--- src/rtl/mem_req_pkg.sv ---
// Shared types for the memory request controller: FSM state encoding,
// the default command record layout and the completion counter width.
package mem_req_pkg;

  localparam int CNT_WIDTH      = 16;
  localparam int DEF_ADDR_WIDTH = 4;
  localparam int DEF_DATA_WIDTH = 8;

  typedef enum logic {
    IDLE = 1'b0,
    REQ  = 1'b1
  } state_t;

  typedef struct packed {
    logic                      wr_rd;
    logic [DEF_ADDR_WIDTH-1:0] addr;
    logic [DEF_DATA_WIDTH-1:0] wdata;
  } cmd_t;

endpackage

--- src/rtl/mem_req_fifo.sv ---
// Command FIFO for mem_req_ctrl. The head entry is visible on 'head' with no
// read latency so the controller can present it to memory directly.
// Overflow/underflow are blocked internally: push is ignored when full and
// pop is ignored when empty.
module mem_req_fifo
  import mem_req_pkg::*;
#(
  parameter type T     = cmd_t,
  parameter int  DEPTH = 4
) (
  input  logic                       clk,
  input  logic                       rst,
  input  logic                       push,
  input  T                           din,
  input  logic                       pop,
  output T                           head,
  output logic                       full,
  output logic                       empty,
  output logic [$clog2(DEPTH):0]     occ
);

  localparam int PW = $clog2(DEPTH);
  localparam logic [PW:0] FULL_OCC = DEPTH[PW:0];

  T              mem [DEPTH];
  logic [PW-1:0] wptr;
  logic [PW-1:0] rptr;
  logic          push_ok;
  logic          pop_ok;

  assign full    = (occ == FULL_OCC);
  assign empty   = (occ == '0);
  assign push_ok = push && !full;
  assign pop_ok  = pop && !empty;
  assign head    = mem[rptr];

  // Storage array; contents need no reset because occupancy gates every read.
  always_ff @(posedge clk) begin
    if (push_ok) begin
      mem[wptr] <= din;
    end
  end

  // Pointers wrap naturally at the power-of-two depth; occupancy tracks fill.
  always_ff @(posedge clk) begin
    if (rst) begin
      wptr <= '0;
      rptr <= '0;
      occ  <= '0;
    end else begin
      if (push_ok) wptr <= wptr + 1'b1;
      if (pop_ok)  rptr <= rptr + 1'b1;
      case ({push_ok, pop_ok})
        2'b10:   occ <= occ + 1'b1;
        2'b01:   occ <= occ - 1'b1;
        default: occ <= occ;
      endcase
    end
  end

endmodule

--- src/rtl/mem_req_ctrl.sv ---
// Memory request controller: queues upstream write/read commands and issues
// them one at a time to memory over valid/ready. Read data returns on a
// registered response port; completed writes/reads are counted.
// Optional feature macro: MEM_REQ_TIMEOUT_EN (abandon a request that waits
// TIMEOUT cycles for ready, pulsing err).
//
//   state | meaning
//   IDLE  | nothing presented to memory; waits for a queued command
//   REQ   | FIFO head presented with valid=1; waiting for ready
module mem_req_ctrl
  import mem_req_pkg::*;
#(
  parameter int ADDR_WIDTH = 4,
  parameter int DATA_WIDTH = 8,
  parameter int FIFO_DEPTH = 4,
  parameter int TIMEOUT    = 16
) (
  input  logic                  clk,
  input  logic                  rst,
  input  logic                  cmd_valid,
  output logic                  cmd_ready,
  input  logic                  cmd_wr_rd,
  input  logic [ADDR_WIDTH-1:0] cmd_addr,
  input  logic [DATA_WIDTH-1:0] cmd_wdata,
  output logic                  wr_rd,
  output logic [ADDR_WIDTH-1:0] addr,
  output logic [DATA_WIDTH-1:0] wdata,
  output logic                  valid,
  input  logic                  ready,
  input  logic [DATA_WIDTH-1:0] rdata,
  output logic                  rsp_valid,
  output logic [ADDR_WIDTH-1:0] rsp_addr,
  output logic [DATA_WIDTH-1:0] rsp_rdata,
  output logic [CNT_WIDTH-1:0]  wr_done_cnt,
  output logic [CNT_WIDTH-1:0]  rd_done_cnt,
  output logic                  err
);

  localparam int PW = $clog2(FIFO_DEPTH);
  localparam logic [PW:0] OCC_ONE = 1;

  if (FIFO_DEPTH < 2 || (FIFO_DEPTH & (FIFO_DEPTH - 1)) != 0 || TIMEOUT < 2) begin : g_bad_params
    $error("mem_req_ctrl: FIFO_DEPTH must be a power of two >= 2 and TIMEOUT >= 2");
  end

  typedef struct packed {
    logic                  wr_rd;
    logic [ADDR_WIDTH-1:0] addr;
    logic [DATA_WIDTH-1:0] wdata;
  } cmd_w_t;

  state_t      state;
  state_t      state_nxt;
  cmd_w_t      cmd_in;
  cmd_w_t      head;
  logic        full;
  logic        empty;
  logic [PW:0] occ;
  logic        hs;
  logic        drop;
  logic        pop;
  logic        more;

  assign cmd_in = '{wr_rd: cmd_wr_rd, addr: cmd_addr, wdata: cmd_wdata};

  mem_req_fifo #(
    .T     (cmd_w_t),
    .DEPTH (FIFO_DEPTH)
  ) u_fifo (
    .clk   (clk),
    .rst   (rst),
    .push  (cmd_valid),
    .din   (cmd_in),
    .pop   (pop),
    .head  (head),
    .full  (full),
    .empty (empty),
    .occ   (occ)
  );

  assign cmd_ready = !full;
  assign hs        = (state == REQ) && ready;
  assign pop       = hs || drop;
  // A successor exists only if something sits behind the entry being retired.
  assign more      = (occ > OCC_ONE);

`ifdef MEM_REQ_TIMEOUT_EN
  localparam int WW = $clog2(TIMEOUT) + 1;
  localparam logic [WW-1:0] WAIT_LAST = WW'(TIMEOUT - 1);

  logic [WW-1:0] wait_cnt;

  assign drop = (state == REQ) && !ready && (wait_cnt == WAIT_LAST);

  // Ready-wait counter restarts for every newly presented command.
  always_ff @(posedge clk) begin
    if (rst || state != REQ || pop) begin
      wait_cnt <= '0;
    end else if (!ready) begin
      wait_cnt <= wait_cnt + 1'b1;
    end
  end
`else
  assign drop = 1'b0;
`endif

  // State register.
  always_ff @(posedge clk) begin
    if (rst) state <= IDLE;
    else     state <= state_nxt;
  end

  // Next-state logic: retire the head on handshake/timeout, chain successors.
  always_comb begin
    state_nxt = state;
    case (state)
      IDLE:    if (!empty)       state_nxt = REQ;
      REQ:     if (pop && !more) state_nxt = IDLE;
      default: state_nxt = IDLE;
    endcase
  end

  // Memory-side outputs: the FIFO head drives the bus only while requesting.
  always_comb begin
    valid = (state == REQ);
    wr_rd = 1'b0;
    addr  = '0;
    wdata = '0;
    err   = drop;
    if (valid) begin
      wr_rd = head.wr_rd;
      addr  = head.addr;
      wdata = head.wdata;
    end
  end

  // Completion counters and the registered read response.
  always_ff @(posedge clk) begin
    if (rst) begin
      rsp_valid   <= 1'b0;
      rsp_addr    <= '0;
      rsp_rdata   <= '0;
      wr_done_cnt <= '0;
      rd_done_cnt <= '0;
    end else begin
      rsp_valid <= hs && !head.wr_rd;
      if (hs) begin
        if (head.wr_rd) begin
          wr_done_cnt <= wr_done_cnt + 1'b1;
        end else begin
          rd_done_cnt <= rd_done_cnt + 1'b1;
          rsp_addr    <= head.addr;
          rsp_rdata   <= rdata;
        end
      end
    end
  end

endmodule

--- config.mk ---
export PLATFORM = ihp-sg13g2
export DESIGN_NAME = mem_req_ctrl
export DESIGN_NICKNAME = d
export VERILOG_FILES = /design/src/rtl/mem_req_pkg.sv /design/src/rtl/mem_req_fifo.sv /design/src/rtl/mem_req_ctrl.sv
export SDC_FILE = /design/constraint.sdc
export NUM_CORES = 1
export LEC_CHECK = 0
export BUFFER_PORTS_ARGS = -buffer_cell sg13g2_buf_1
export CORE_ASPECT_RATIO = 0.8
export CORE_MARGIN = 35
export CORE_UTILIZATION = 56
export DETAILED_ROUTE_END_ITERATION = 16
export GPL_TIMING_DRIVEN = 0
export PLACE_DENSITY = 0.81
export RECOVER_POWER = 25
export REMOVE_ABC_BUFFERS = 1
export SLEW_MARGIN = 10
export SYNTH_ARGS = -nofsm -noshare
export SYNTH_HDL_FRONTEND = slang
export SYNTH_SLANG_ARGS = --single-unit
--- constraint.sdc ---
create_clock -name clk -period 1.41 [get_ports clk]
set_input_delay 0.0705 -clock clk [delete_from_list [all_inputs] [get_ports clk]]
set_output_delay 0.0705 -clock clk [all_outputs]
set_load 0.01 [all_outputs]
Word-level counts from Yosys, hierarchy flattened

Memory sizes are Yosys's and may differ from the RTL's. A register that Yosys moved wholly into a read port is not among the register bits.
Index checks and enable logic that the tools add are counted.

Bits in writable memories: 52
Latch bits: 0
Word-level logic and storage cells: 46
Bits in read-only memories: 0
Output and inout port bits: 61
Memories kept: 1
Flip-flop bits (word level): 53
Input bits: 25

Memory list:

| memory     | depth | bits a word | read ports | clocked after Yosys merged registers in | wr ports | RTL line           | text |
|---|---|---|---|---|---|---|---|
| u_fifo.mem | 4     | 13          | 1          | 1                                       | 1        | mem_req_fifo.sv:25 | `T mem [DEPTH];` |

Magnitude comparators: 1
Multipliers: 0
Bitwise gates (word level): 2
Reduce and logical (&&, ||, !) cells: 13
Shift operators: 0
Divide/modulo/power cells: 0
Mux-type cells: 11
Eq/ne operators: 3
Add/sub/neg operators: 6

Operator list:

| cell                                                           | count |
|---|---|
| adder 16 x 1 -> 16 bit (second input constant)                 | 2 |
| 2-to-1 mux 8 bit                                               | 1 |
| case mux 3 bit (2 select lines)                                | 1 |
| logical AND 1 bit                                              | 5 |
| 2-to-1 mux 1 bit                                               | 5 |
| adder 2 x 1 -> 2 bit (second input constant)                   | 2 |
| zero test 1 bit                                                | 4 |
| 2-to-1 mux 2 bit                                               | 2 |
| 2-to-1 mux 4 bit                                               | 1 |
| AND reduction 2 bit                                            | 2 |
| adder 3 x 1 -> 3 bit (second input constant)                   | 1 |
| == test 3 bit (second input constant)                          | 1 |
| greater-than comparator 3 x 1 -> 1 bit (second input constant) | 1 |
| zero test 3 bit                                                | 1 |
| subtractor 3 x 1 -> 3 bit (second input constant)              | 1 |
| == test 2 x 1 -> 1 bit (second input constant)                 | 1 |
| == test 2 bit (second input constant)                          | 1 |
| inverter 1 bit                                                 | 2 |
| case mux 1 bit (2 select lines)                                | 1 |
| nonzero test 2 bit                                             | 1 |

Longest topological paths before layout

Gate-level depths: netlist (run 1).

Word-level depth: 5
Depth in mapped cells: 8
Depth with buffers taken out: 5

By module

Synthesis (run 1) repeated with hierarchy kept, for this count alone.

Cell total of the unflattened synthesis: 434
Area total of the unflattened synthesis: 9291.5 um2

Modules (own cells, without submodules):

| module       | seq. area each (um2) | instances | cells an instance | area an instance (um2) |
|---|---|---|---|---|
| mem_req_fifo | 2988.3               | 1         | 180               | 5100.3 |
| mem_req_ctrl | 2253.5               | 1         | 254               | 4191.3 |

Worst setup path after synthesis (run 1)

Ideal clock, no wire load.

Kind: register to register
From: reg (tool-made name)
To: reg rd_done_cnt[10]
Path slack: 0.261 ns
Data arrival time: 1.025 ns
Data required time: 1.286 ns
Path buffers: 1
Setup time: 0.124 ns
Stages on the path, launching flop included: 7
Period minus slack after synthesis: 1.149 ns
Cells stage by stage: dfrbpq_1 -> buf_8 -> mux4_1 -> nand2b_2 -> nor4_1 -> xnor2_1 -> nor2_1

RTL lines:

| what                   | RTL line            | text |
|---|---|---|
| end signal: assignment | mem_req_ctrl.sv:151 | `rd_done_cnt <= rd_done_cnt + 1'b1;` |
| end: declaration       | mem_req_ctrl.sv:35  | `output logic [CNT_WIDTH-1:0] rd_done_cnt,` |

==> impl_results.md, run 1 <==
* Compound-Gate Fraction of Synth Area at 2.597%
* Main combinational cell family by area after synthesis: multiplexers
* Achievable Freq at between 700 and 800 MHz
* Worst-case clock skew at between 7 and 8 ps
* Max-slew violation count at 0
* Post-Route WL at roughly 18 mm
* Core Util, Final at about 75%
* Syn avg cell area at between 20 and 25 um^2
* Worst IR drop on VDD at approximately 8.6 mV
* Die X at between 200 and 250 um
* Warning count from the yosys run at 1
* Clock share of power at around a third
* Slew headroom at roughly 90%
* Register share of total power at around three fifths
* Pleak at roughly 330 nW
* Crit Path Class: reg -> reg
* PortBufs at between 80 and 90
* CP Max Fanout at 8
* Starting Density at 58.57%
* Distinct cells, synth at 31
* Initial antenna violation count at 0
* Share of post-route cells with drive strength above 1 at 7.110%
* Final #Nets at between 600 and 700
* Startpoint types: flip-flop
* Power Internal at about 6.7 mW
* Status: finished, violations left
* Switching pwr at 1.247 mW
* Mux cell area share after synthesis at between 15 and 20%
* Synth top area share at between 50 and 60%
* DP HPWL at roughly 14 mm
* DR WL/cell at 27.09 um
* Slew @ Worst Pin at around 280 ps
* Failing checks: fanout limit
* Fin. Hold Viols at 0
* Post-synth top cells: dfrbpq_1 (107), mux2_1 (53), nor2_1 (44)
* Ant. Diodes at 0
* TritonCTS clock tree: done
* Worst Path Required at around 1600 ps
* DR pass1 iterations at 4
* Die area at between 30,000 and 40,000 um^2
* Vias in the first global route at about 3,700
* Crit path time final at about 1400 ps
* Iter 0 DRT Violations at around 250
* Area Overhead vs Synth at 27.43%
* Power, Total at about 7.9 mW
* Core box area at 15,630 um^2
* CTS Buffer Depth at 2
* Gate power share at under 10%
* Clock slew at reported path FFs at approximately 30 ps
* Synth Register Bits at ~110
* Worst setup EP type: flip-flop
* Syn Inst Count at around 420
* RSZ-0062 raised after global routing: false
* Synth Flop Type: dfrbpq_1
* Clk Latency, worst-skew pair at ~300 ps
* Post-DRT Antenna Nets at 0
* GP Congestion at 0.5265
* # setup viols final at 0
* Clock Sinks at 107
* Count leader, synth: dfrbpq_1
* Vias at roughly 3,500
* Max-fanout violation count at 1
* Pin count of the biggest net entering global routing at 17
* Critical-path top delay cell: mux4_1
* Worst hold path class: in -> reg
* Cell Area, Synth at between 9000 and 10,000 um^2
* Post-synthesis xor/xnor area fraction at under 10%
* Die Span Y at between 150 and 200 um
* H-tree depth at 4
* GRT Residual Overflow at 0
* Pwr Density at just under 700 nW/um^2
* First-pass GRT wire length at between 20 and 30 mm
* Sw frac at 15.77%
* Largest area contributor in the netlist: dfrbpq_1
* Max-cap violation count at 0
* Cts bufs inserted at 17
* Worst EP arrival at ~1500 ps
* Register area share after synthesis at 57.26%
* Slowest stage delay, CP at around 230 ps
* IO Pins at 86
* All-Layer GR Usage at ~6%
* DRC viols at 0
* Root buf cell: buf_8
* Period utilization at between 90 and 100%
* Synth top area cells: dfrbpq_1 (57%), mux2_1 (11%), mux4_1 (5.4%)
* DR vias/cell at 5.368
* Cell row count at 29
* N_taps at 0
* CP Cell Sequence: buf_8, mux4_1, nand2b_2, buf_8, buf_8, buf_8, nor4_2, xnor2_1, nor2_1
* Post-synthesis simple-gate area fraction at between 10% and 20%
* Crit path top cell by count: buf_8
-- cells in the final DEF (no fill, tap or decap), types with 2 or more instances in the layout --
cell           netlist  final
buf_16               0     16
nand2_1             39     39
mux4_1              13     13
and2_1              17     16
dfrbpq_1           107    106
nor2_1              44     43
a21oi_1             20     19
nor4_2               0      4
buf_1               11    112
mux2_1              53     53
dlygate4sd3_1        0     14
and3_1               2      2
xor2_1              10     10
and4_1               4      4
nor4_1               7      3
tiehi                1    107
xnor2_1             23     23
buf_2                7      6
o21ai_1              3      3
nor3_2               5      5
nand4_1              6      6
buf_8                6      7
nor2_2               1      2
nand3_1              9      9
nand2b_1             3      3
inv_1               11     16
nor3_1               7      7
a221oi_1             2      2
buf_4                6      3
-- stage by stage --
stage                     hold WS [ps]  TNS (ps)  setup slack, ps  instances  cell area [um^2]
after floorplan                  123.2     -7506           -382.9        498              9551
after global placement           240.5    -31630           -894.9        582             10160
after detailed placement         245.3    -17280           -877.8        613             10390
after CTS                        1.578         0           0.8280        654             11560
after global routing             5.394         0            2.850        661             11660
final                            11.13         0            49.39        661             11660
-- registers in the layout (all words and copies together) (netlist names), named ones only --
name / count
valid: 1
u_fifo.wptr: 2
u_fifo.rptr: 2
u_fifo.mem: 52
wr_done_cnt: 16
rsp_rdata: 8
rsp_addr: 4
rsp_valid: 1
rd_done_cnt: 16
u_fifo.occ: 3
-- critical path: cells and delay by family, from the launching register on --
kind,cells,cell delay (ps)
buf+inv,4,340
mux,1,230
simple gates,3,350
flops,1,200
xor+xnor,1,120
-- layout make-up --
cell class | count | area, um^2
flip-flops and latches | 107 | 5244
fillers | 634 | 3963
multi-input cells | 272 | 3520
repair buffers | 141 | 1281
tie cells | 108 | 783.8
clock buffers | 17 | 749.3
inverters | 11 | 59.88
clock inverters | 5 | 27.22
-- what timing repair did --
item                                   CTS  global route
pin swaps                                2             5
endpoints found under the hold margin   18             0
hold buffers                            14             0
gates resized for setup                 27             7
setup buffers                            5             7
setup endpoints to repair               52            19
-- cells by family after synthesis --
| logic type | after synthesis |
|---|---|
| compound gates | 25 |
| xor+xnor | 33 |
| buf+inv | 41 |
| flops | 107 |
| mux | 66 |
| other cells | 2 |
| simple gates | 148 |
-- power by group through the flow --
stage / sequential [mW] / combinational, mW / clock [mW]
CTS: 4.76 / 0.581 / 2.60
floorplan: 4.74 / 0.373 / 0
finish: 4.76 / 0.594 / 2.56
global route: 4.78 / 0.648 / 2.69
global placement: 4.78 / 0.482 / 0
detailed placement: 4.79 / 0.535 / 0
-- layer usage --
metal,wire [um],track usage [%],share of wire (%)
Metal4,297,0,1.7
Metal2,10120,15.76,56
Metal5,30,0,0.17
Metal3,7461,8.987,42
-- final timing paths --
path	endpoint	cells past startpoint	start	slack (ps)
setup / recovery	rd_done_cnt[9]	9	flip-flop	50
hold / removal	u_fifo.mem[1][2]	2	cmd_wdata[2]	10
setup reg to reg	rd_done_cnt[9]	9	flip-flop	50
hold reg to reg	rsp_rdata[3]	2	rsp_rdata[3]	300
Note: power is estimated with default switching activity, not from simulation.
==> run 2, diff against run 1 <==
RECOVER_POWER = unset   (was 25)
SETUP_SLACK_MARGIN = 0.15   (was unset)
==> run 2 against run 1 <==
The flow still finishes with violations (fanout limit). Clock-buffer cell count unchanged. Power increased by 0.59%. Cell count is 1.1% higher. Register-to-register slack hardly changed. Global-route usage hardly changed. Flip-flop and latch count stayed put. Fmax rose by 0.98%. Die area is the same. Sequential share of layout area decreased by 1.1 points. First-iteration DRC count decreased by 4.0%. Sequential power is essentially flat. Cell area grew 2.5%. Largest cell class unchanged. Largest power group unchanged. Highest routed layer is now Metal4.
==> impl_results.md, run 2 (synthesis results as in run 1) <==
* Worst path top cell family by delay: simple AND/OR/NAND/NOR gates
* Core box area at 15,630 um^2 (unchanged)
* Die area at 39,260 um^2 (unchanged)
* Die X at 212.9 um (unchanged)
* Pleak at 318.6 nW (-3.0%)
* Crit path buf inv count at 4 (unchanged)
* Core Util, Final at 76.50% (+1.9 points)
* Critical-path top delay cell: mux4_1
* Vias in the first global route at 3,686 (+0.55%)
* Startpoint types: flip-flop
* Reg2reg path depth at 9 (unchanged)
* DR pass1 iterations at 4 (unchanged)
* Pin count of the biggest net entering global routing at 17 (unchanged)
* Setup Total Neg Slack at 0 ps (unchanged)
* Clock slew at reported path FFs at 30 ps (about the same)
* Fin. Hold Viols at 0 (unchanged)
* DRT Metal2 WL at 10.37 mm (+2.5%)
* Starting Density at 58.57% (unchanged)
* Hold Slack at 8.257 ps (-2.876 ps)
* H-tree depth at 4 (unchanged)
* PnR worst setup slack at 62.57 ps (+13.18 ps)
* Achievable Freq at 742.2 MHz (+0.98%)
* Filler cells at 610 (-3.8%)
* DR WL/cell at 27.36 um (+0.97%)
* Die Span Y at 184.4 um (unchanged)
* DR vias/cell at 5.424 (+1.0%)
* GRT Residual Overflow at 0 (unchanged)
* Failing checks: fanout limit
* Multi-input gate area at 3574 um^2 (+1.5%)
* CTS Buffer Depth at 2 (unchanged)
* Clk Latency, worst-skew pair at 300 ps (about the same)
* Worst hold path class: in -> reg
* TritonCTS clock tree: done
* IO Pins at 86 (unchanged)
* Max-fanout violation count at 1 (unchanged)
* Slew headroom at 91.83% (+3.1 points)
* Worst IR drop on VDD at 8.507 mV (-0.69%)
* N_taps at 0 (unchanged)
* DRC viols at 0 (unchanged)
* Slew @ Worst Pin at 204.9 ps (-76.80 ps)
* Max-cap violation count at 0 (unchanged)
* Top flop regs: u_fifo.mem (52), rd_done_cnt (16), wr_done_cnt (16)
* FF/Latch Area at 5244 um^2 (unchanged)
* Worst Path Required at 1590 ps (about the same)
* Clock Sinks at 107 (unchanged)
* Leading cell types in the layout, fill and taps excluded: buf_1 (108), tiehi (107), dfrbpq_1 (106)
* Worst-case clock skew at 5.992 ps (-1.751 ps)
* DP HPWL at 13.65 mm (unchanged)
* All-Layer GR Usage at 6.053% (+0.044 points)
* Max-slew violation count at 0 (unchanged)
* Pre-CTS WS at -877.8 ps (unchanged)
* Max FFs per register at 52 (unchanged)
* GP Congestion at 0.5265 (unchanged)
* Crit path time final at 1347 ps (-13.18 ps)
* Root buf cell: buf_8
* Status: finished, violations left
* Wire length on Metal3 at 7.631 mm (+2.3%)
* Worst EP arrival at 1530 ps (about the same)
* Worst setup EP type: flip-flop
* Pwr Density at 665.7 nW/um^2 (-1.9%)
* Vias at 3,623 (+2.1%)
* Share of post-route cells with drive strength above 1 at 10.18% (+3.1 points)
* Critical path depth in cells at 9 (unchanged)
* Hold depth at 2 (unchanged)
* Commonest non-fill, non-tap cell in the layout: buf_1
* Post-DRT Antenna Nets at 0 (unchanged)
* Crit Path Class: reg -> reg
* Reg with most FFs: u_fifo.mem
* Period utilization at 95.56% (-0.93 points)
* Final #Nets at 690 (+1.0%)
* First-pass GRT wire length at 26.73 mm (+0.95%)
* RSZ-0062 raised after global routing: true
* Initial antenna violation count at 0 (unchanged)
* Iter 0 DRT Violations at 238 (-4.0%)
* CP Cell Sequence: buf_8, mux4_1, nand2b_2, buf_8, buf_16, buf_16, nor4_2, xnor2_1, nor2_1
* Metal4 WL at 273 um (-8.1%)
* Slowest stage delay, CP at 230 ps (about the same)
* # setup viols final at 0 (unchanged)
* PortBufs at 84 (unchanged)
* Cts bufs inserted at 17 (unchanged)
* CP Max Fanout at 8 (unchanged)
* Post-Route WL at 18.27 mm (+2.0%)
* Area Overhead vs Synth at 30.60%
* Cell row count at 29 (unchanged)
* Ant. Diodes at 0 (unchanged)
==> run 2: path summary, 6_finish.rpt <==
path / startpoint / endpoint / slack, ps
min: cmd_wdata[2] / u_fifo.mem[1][2] / 8
min reg2reg: rsp_rdata[3] / rsp_rdata[3] / 300
max: flip-flop / rd_done_cnt[9] / 60
max reg2reg: flip-flop / rd_done_cnt[9] / 60
==> run 2: layer usage <==
layer | share of wire, % | GRT usage (%) | up-vias
Metal1 | - | - | 1917
Metal2 | 57 | 15.90 | 1644
Metal3 | 42 | 9.031 | 62
Metal4 | 1.5 | 0 | 0
Metal5 | 0 | 0 | -
==> run 2: cell type report <==
cell class | instances | share of cell area, %
Timing Repair Buffer | 148 | 12.69
Tie cell | 108 | 6.556
Clock inverter | 5 | 0.2277
Clock buffer | 17 | 6.268
Sequential cell | 107 | 43.86
Multi-Input combinational cell | 272 | 29.90
Inverter | 11 | 0.5008
==> run 2: power breakdown <==
part / switching (mW) / internal [mW] / total (mW)
Sequential: 0.146 / 4.61 / 4.76
Combinational: 0.257 / 0.375 / 0.632
Clock: 0.859 / 1.71 / 2.57
Total: 1.26 / 6.70 / 7.96
==> run 2: what timing repair did <==
item | in CTS | in global routing
hold endpoints to repair | 18 | 0
gates resized for setup | 42 | 22
hold buffers | 14 | 0
endpoints found under the setup margin | 83 | 80
setup buffers | 11 | 8
pin swaps | 13 | 8
==> run 2: per-stage QoR <==
| stage | instances | instance area [um^2] | power (mW) |
|---|---|---|---|
| 5_1_grt | 668 | 11960 | 8.165 |
| 2_1_floorplan | 498 | 9551 | 5.118 |
| 3_3_place_gp | 582 | 10160 | 5.264 |
| 3_5_place_dp | 613 | 10390 | 5.326 |
| 6_report | 668 | 11960 | 7.958 |
| 4_1_cts | 660 | 11740 | 7.954 |
==> run 3, diff against run 2 <==
CORE_UTILIZATION = 55   (was 56)
PLACE_DENSITY = 0.8   (was 0.81)
==> run 3 against run 2 <==
The run still ends with fanout limit unresolved. Clock-buffer cell count did not move. Core utilization fell by 0.16 points. Global-route usage rose by 0.17 points. Power rose by 0.13%. Routed wire length rose by 5.1%. Critical path type unchanged. Critical endpoint is now rd_done_cnt[3].
==> impl_results.md, run 3 (synthesis results as in run 1) <==
* Startpoint types: flip-flop
* All-Layer GR Usage at 6.227% (+0.17 points)
* Design Area, Final at 12,050 um^2 (+0.80%)
* DR pass1 iterations at 4 (unchanged)
* Fin. Hold Viols at 0 (unchanged)
* DR WL/cell at 28.44 um (+4.0%)
* H-tree depth at 4 (unchanged)
* Reg2reg path depth at 9 (unchanged)
* PortBufs at 84 (unchanged)
* Failing checks: fanout limit
* DRC viols at 0 (unchanged)
* Placed Instance Area at 10,390 um^2 (unchanged)
* Initial antenna violation count at 0 (unchanged)
* DP HPWL at 14.00 mm (+2.5%)
* GP Congestion at 0.5514 (+4.7%)
* Crit path time final at 1334 ps (-13.45 ps)
* Worst EP arrival at 1500 ps (-30 ps)
* Vias in the first global route at 3,875 (+5.1%)
* Clock Sinks at 107 (unchanged)
* Achievable Freq at 749.6 MHz (+1.0%)
* Cts bufs inserted at 17 (unchanged)
* Commonest non-fill, non-tap cell in the layout: buf_1
* Max-slew violation count at 0 (unchanged)
* Max-cap violation count at 0 (unchanged)
* Reg with most FFs: u_fifo.mem
* Slew @ Worst Pin at 296.9 ps (+91.96 ps)
* Die area at 39,720 um^2 (+1.2%)
* Cell row count at 29 (unchanged)
* Flop2flop setup slack at 80 ps (about the same)
* Share of post-route cells with drive strength above 1 at 12.00% (+1.8 points)
* Iter 0 DRT Violations at 183 (-23%)
* PnR worst setup slack at 76.02 ps (+13.45 ps)
* Filler cells at 605 (-0.82%)
* N_taps at 0 (unchanged)
* Ant. Diodes at 0 (unchanged)
* Crit path top cell by count: buf_8
* Clock slew at reported path FFs at 30 ps (about the same)
* Worst Path Required at 1580 ps (about the same)
* Max-fanout violation count at 1 (unchanged)
* Setup Total Neg Slack at 0 ps (unchanged)
* Worst-case clock skew at 8.575 ps (+2.583 ps)
* RSZ-0062 raised after global routing: true
* Worst setup EP type: flip-flop
* R2R Path End: rd_done_cnt[3]
* Worst hold path class: in -> reg
* Die X at 214.2 um (+0.61%)
* Final #Nets at 697 (+1.0%)
* Area Overhead vs Synth at 31.65%
* Leading cell types in the layout, fill and taps excluded: buf_1 (109), tiehi (107), dfrbpq_1 (104)
* Core box area at 15,790 um^2 (+1.0%)
* Clk Latency, worst-skew pair at 300 ps (about the same)
* Root buf cell: buf_8
* Top flop regs: u_fifo.mem (52), rd_done_cnt (16), wr_done_cnt (16)
* TritonCTS clock tree: done
* Max FFs per register at 52 (unchanged)
* Pre-CTS WS at -630.9 ps (+246.9 ps)
* Pwr Density at 661.2 nW/um^2 (-0.67%)
* DR vias/cell at 5.504 (+1.5%)
* Post-Route WL at 19.20 mm (+5.1%)
* CP Max Fanout at 6 (-2)
* First-pass GRT wire length at 27.85 mm (+4.2%)
* Pin count of the biggest net entering global routing at 17 (unchanged)
* Core Util, Final at 76.34% (-0.16 points)
* Crit Path Class: reg -> reg
* Hold-critical path endpoint: u_fifo.mem[1][12]
* Hold depth at 2 (unchanged)
* Hold_sp: cmd_wr_rd
* Critical-path top delay cell: mux4_1
* CP Cell Sequence: buf_8, mux4_1, buf_1, nor2_2, buf_8, buf_16, and4_1, xnor2_1, nor2_1
* CTS Buffer Depth at 2 (unchanged)
* Post-DRT Antenna Nets at 0 (unchanged)
* Slowest stage delay, CP at 260 ps (+30 ps)
* GRT Residual Overflow at 0 (unchanged)
* Status: finished, violations left
* Pleak at 325.5 nW (+2.2%)
* Starting Density at 57.99% (-0.59 points)
* Hold Slack at 17.76 ps (+9.505 ps)
* Die Span Y at 185.4 um (+0.56%)
* Period utilization at 94.61% (-0.95 points)
* Slew headroom at 88.16% (-3.7 points)
* Worst IR drop on VDD at 7.633 mV (-10%)
* # setup viols final at 0 (unchanged)
* Vias at 3,715 (+2.5%)
* IO Pins at 86 (unchanged)
==> run 3: layout make-up <==
type | count | area (um^2) | area share, %
Tie cell | 108 | 783.8 | 6.504
Timing Repair Buffer | 155 | 1582 | 13.13
Clock buffer | 17 | 749.3 | 6.218
Multi-Input combinational cell | 272 | 3602 | 29.89
Sequential cell | 107 | 5247 | 43.54
Inverter | 11 | 59.88 | 0.4968
Clock inverter | 5 | 27.22 | 0.2258
==> run 3: what timing repair did <==
action,4_1_cts,5_1_grt
hold buffers,13,1
pin swaps,8,21
gates cloned,0,0
endpoints found under the hold margin,16,1
gates resized for setup,46,36
endpoints found under the setup margin,103,83
setup buffers,12,14
==> run 3: metrics by stage <==
stage          power, mW  cells
2_1_floorplan      5.118    498
3_3_place_gp       5.263    582
3_5_place_dp       5.327    613
4_1_cts            7.951    660
5_1_grt            8.186    675
6_report           7.968    675
==> run 3: worst max-delay path: cells and delay by family, from the launching register on <==
kind | cells | cell delay [ps]
DFF | 1 | 190
and+or+nand+nor | 3 | 310
xor gates and xnor gates | 1 | 80
buffers and inverters | 4 | 360
muxes | 1 | 260
==> run 3: report_power, final <==
part	internal, mW	switching [mW]	total (mW)
logic	0.377	0.260	0.637
registers	4.61	0.149	4.76
clock network	1.71	0.861	2.57
==> run 3: per-layer routing <==
metal   GRT usage (%)  routed length, um
Metal4        0.09908                399
Metal2          15.98              10870
Metal5              0                  0
Metal3          9.522               7929
==> run 3: worst max-delay path by stage <==
stage	end	cells past startpoint	slack (ps)
2_1_floorplan	rd_done_cnt[3]	5	-380
3_3_place_gp	rd_done_cnt[3]	5	-870
3_5_place_dp	rd_done_cnt[3]	8	-630
4_1_cts	rd_done_cnt[15]	8	80
5_1_grt	rd_done_cnt[5]	9	-10
6_report	rd_done_cnt[3]	9	80
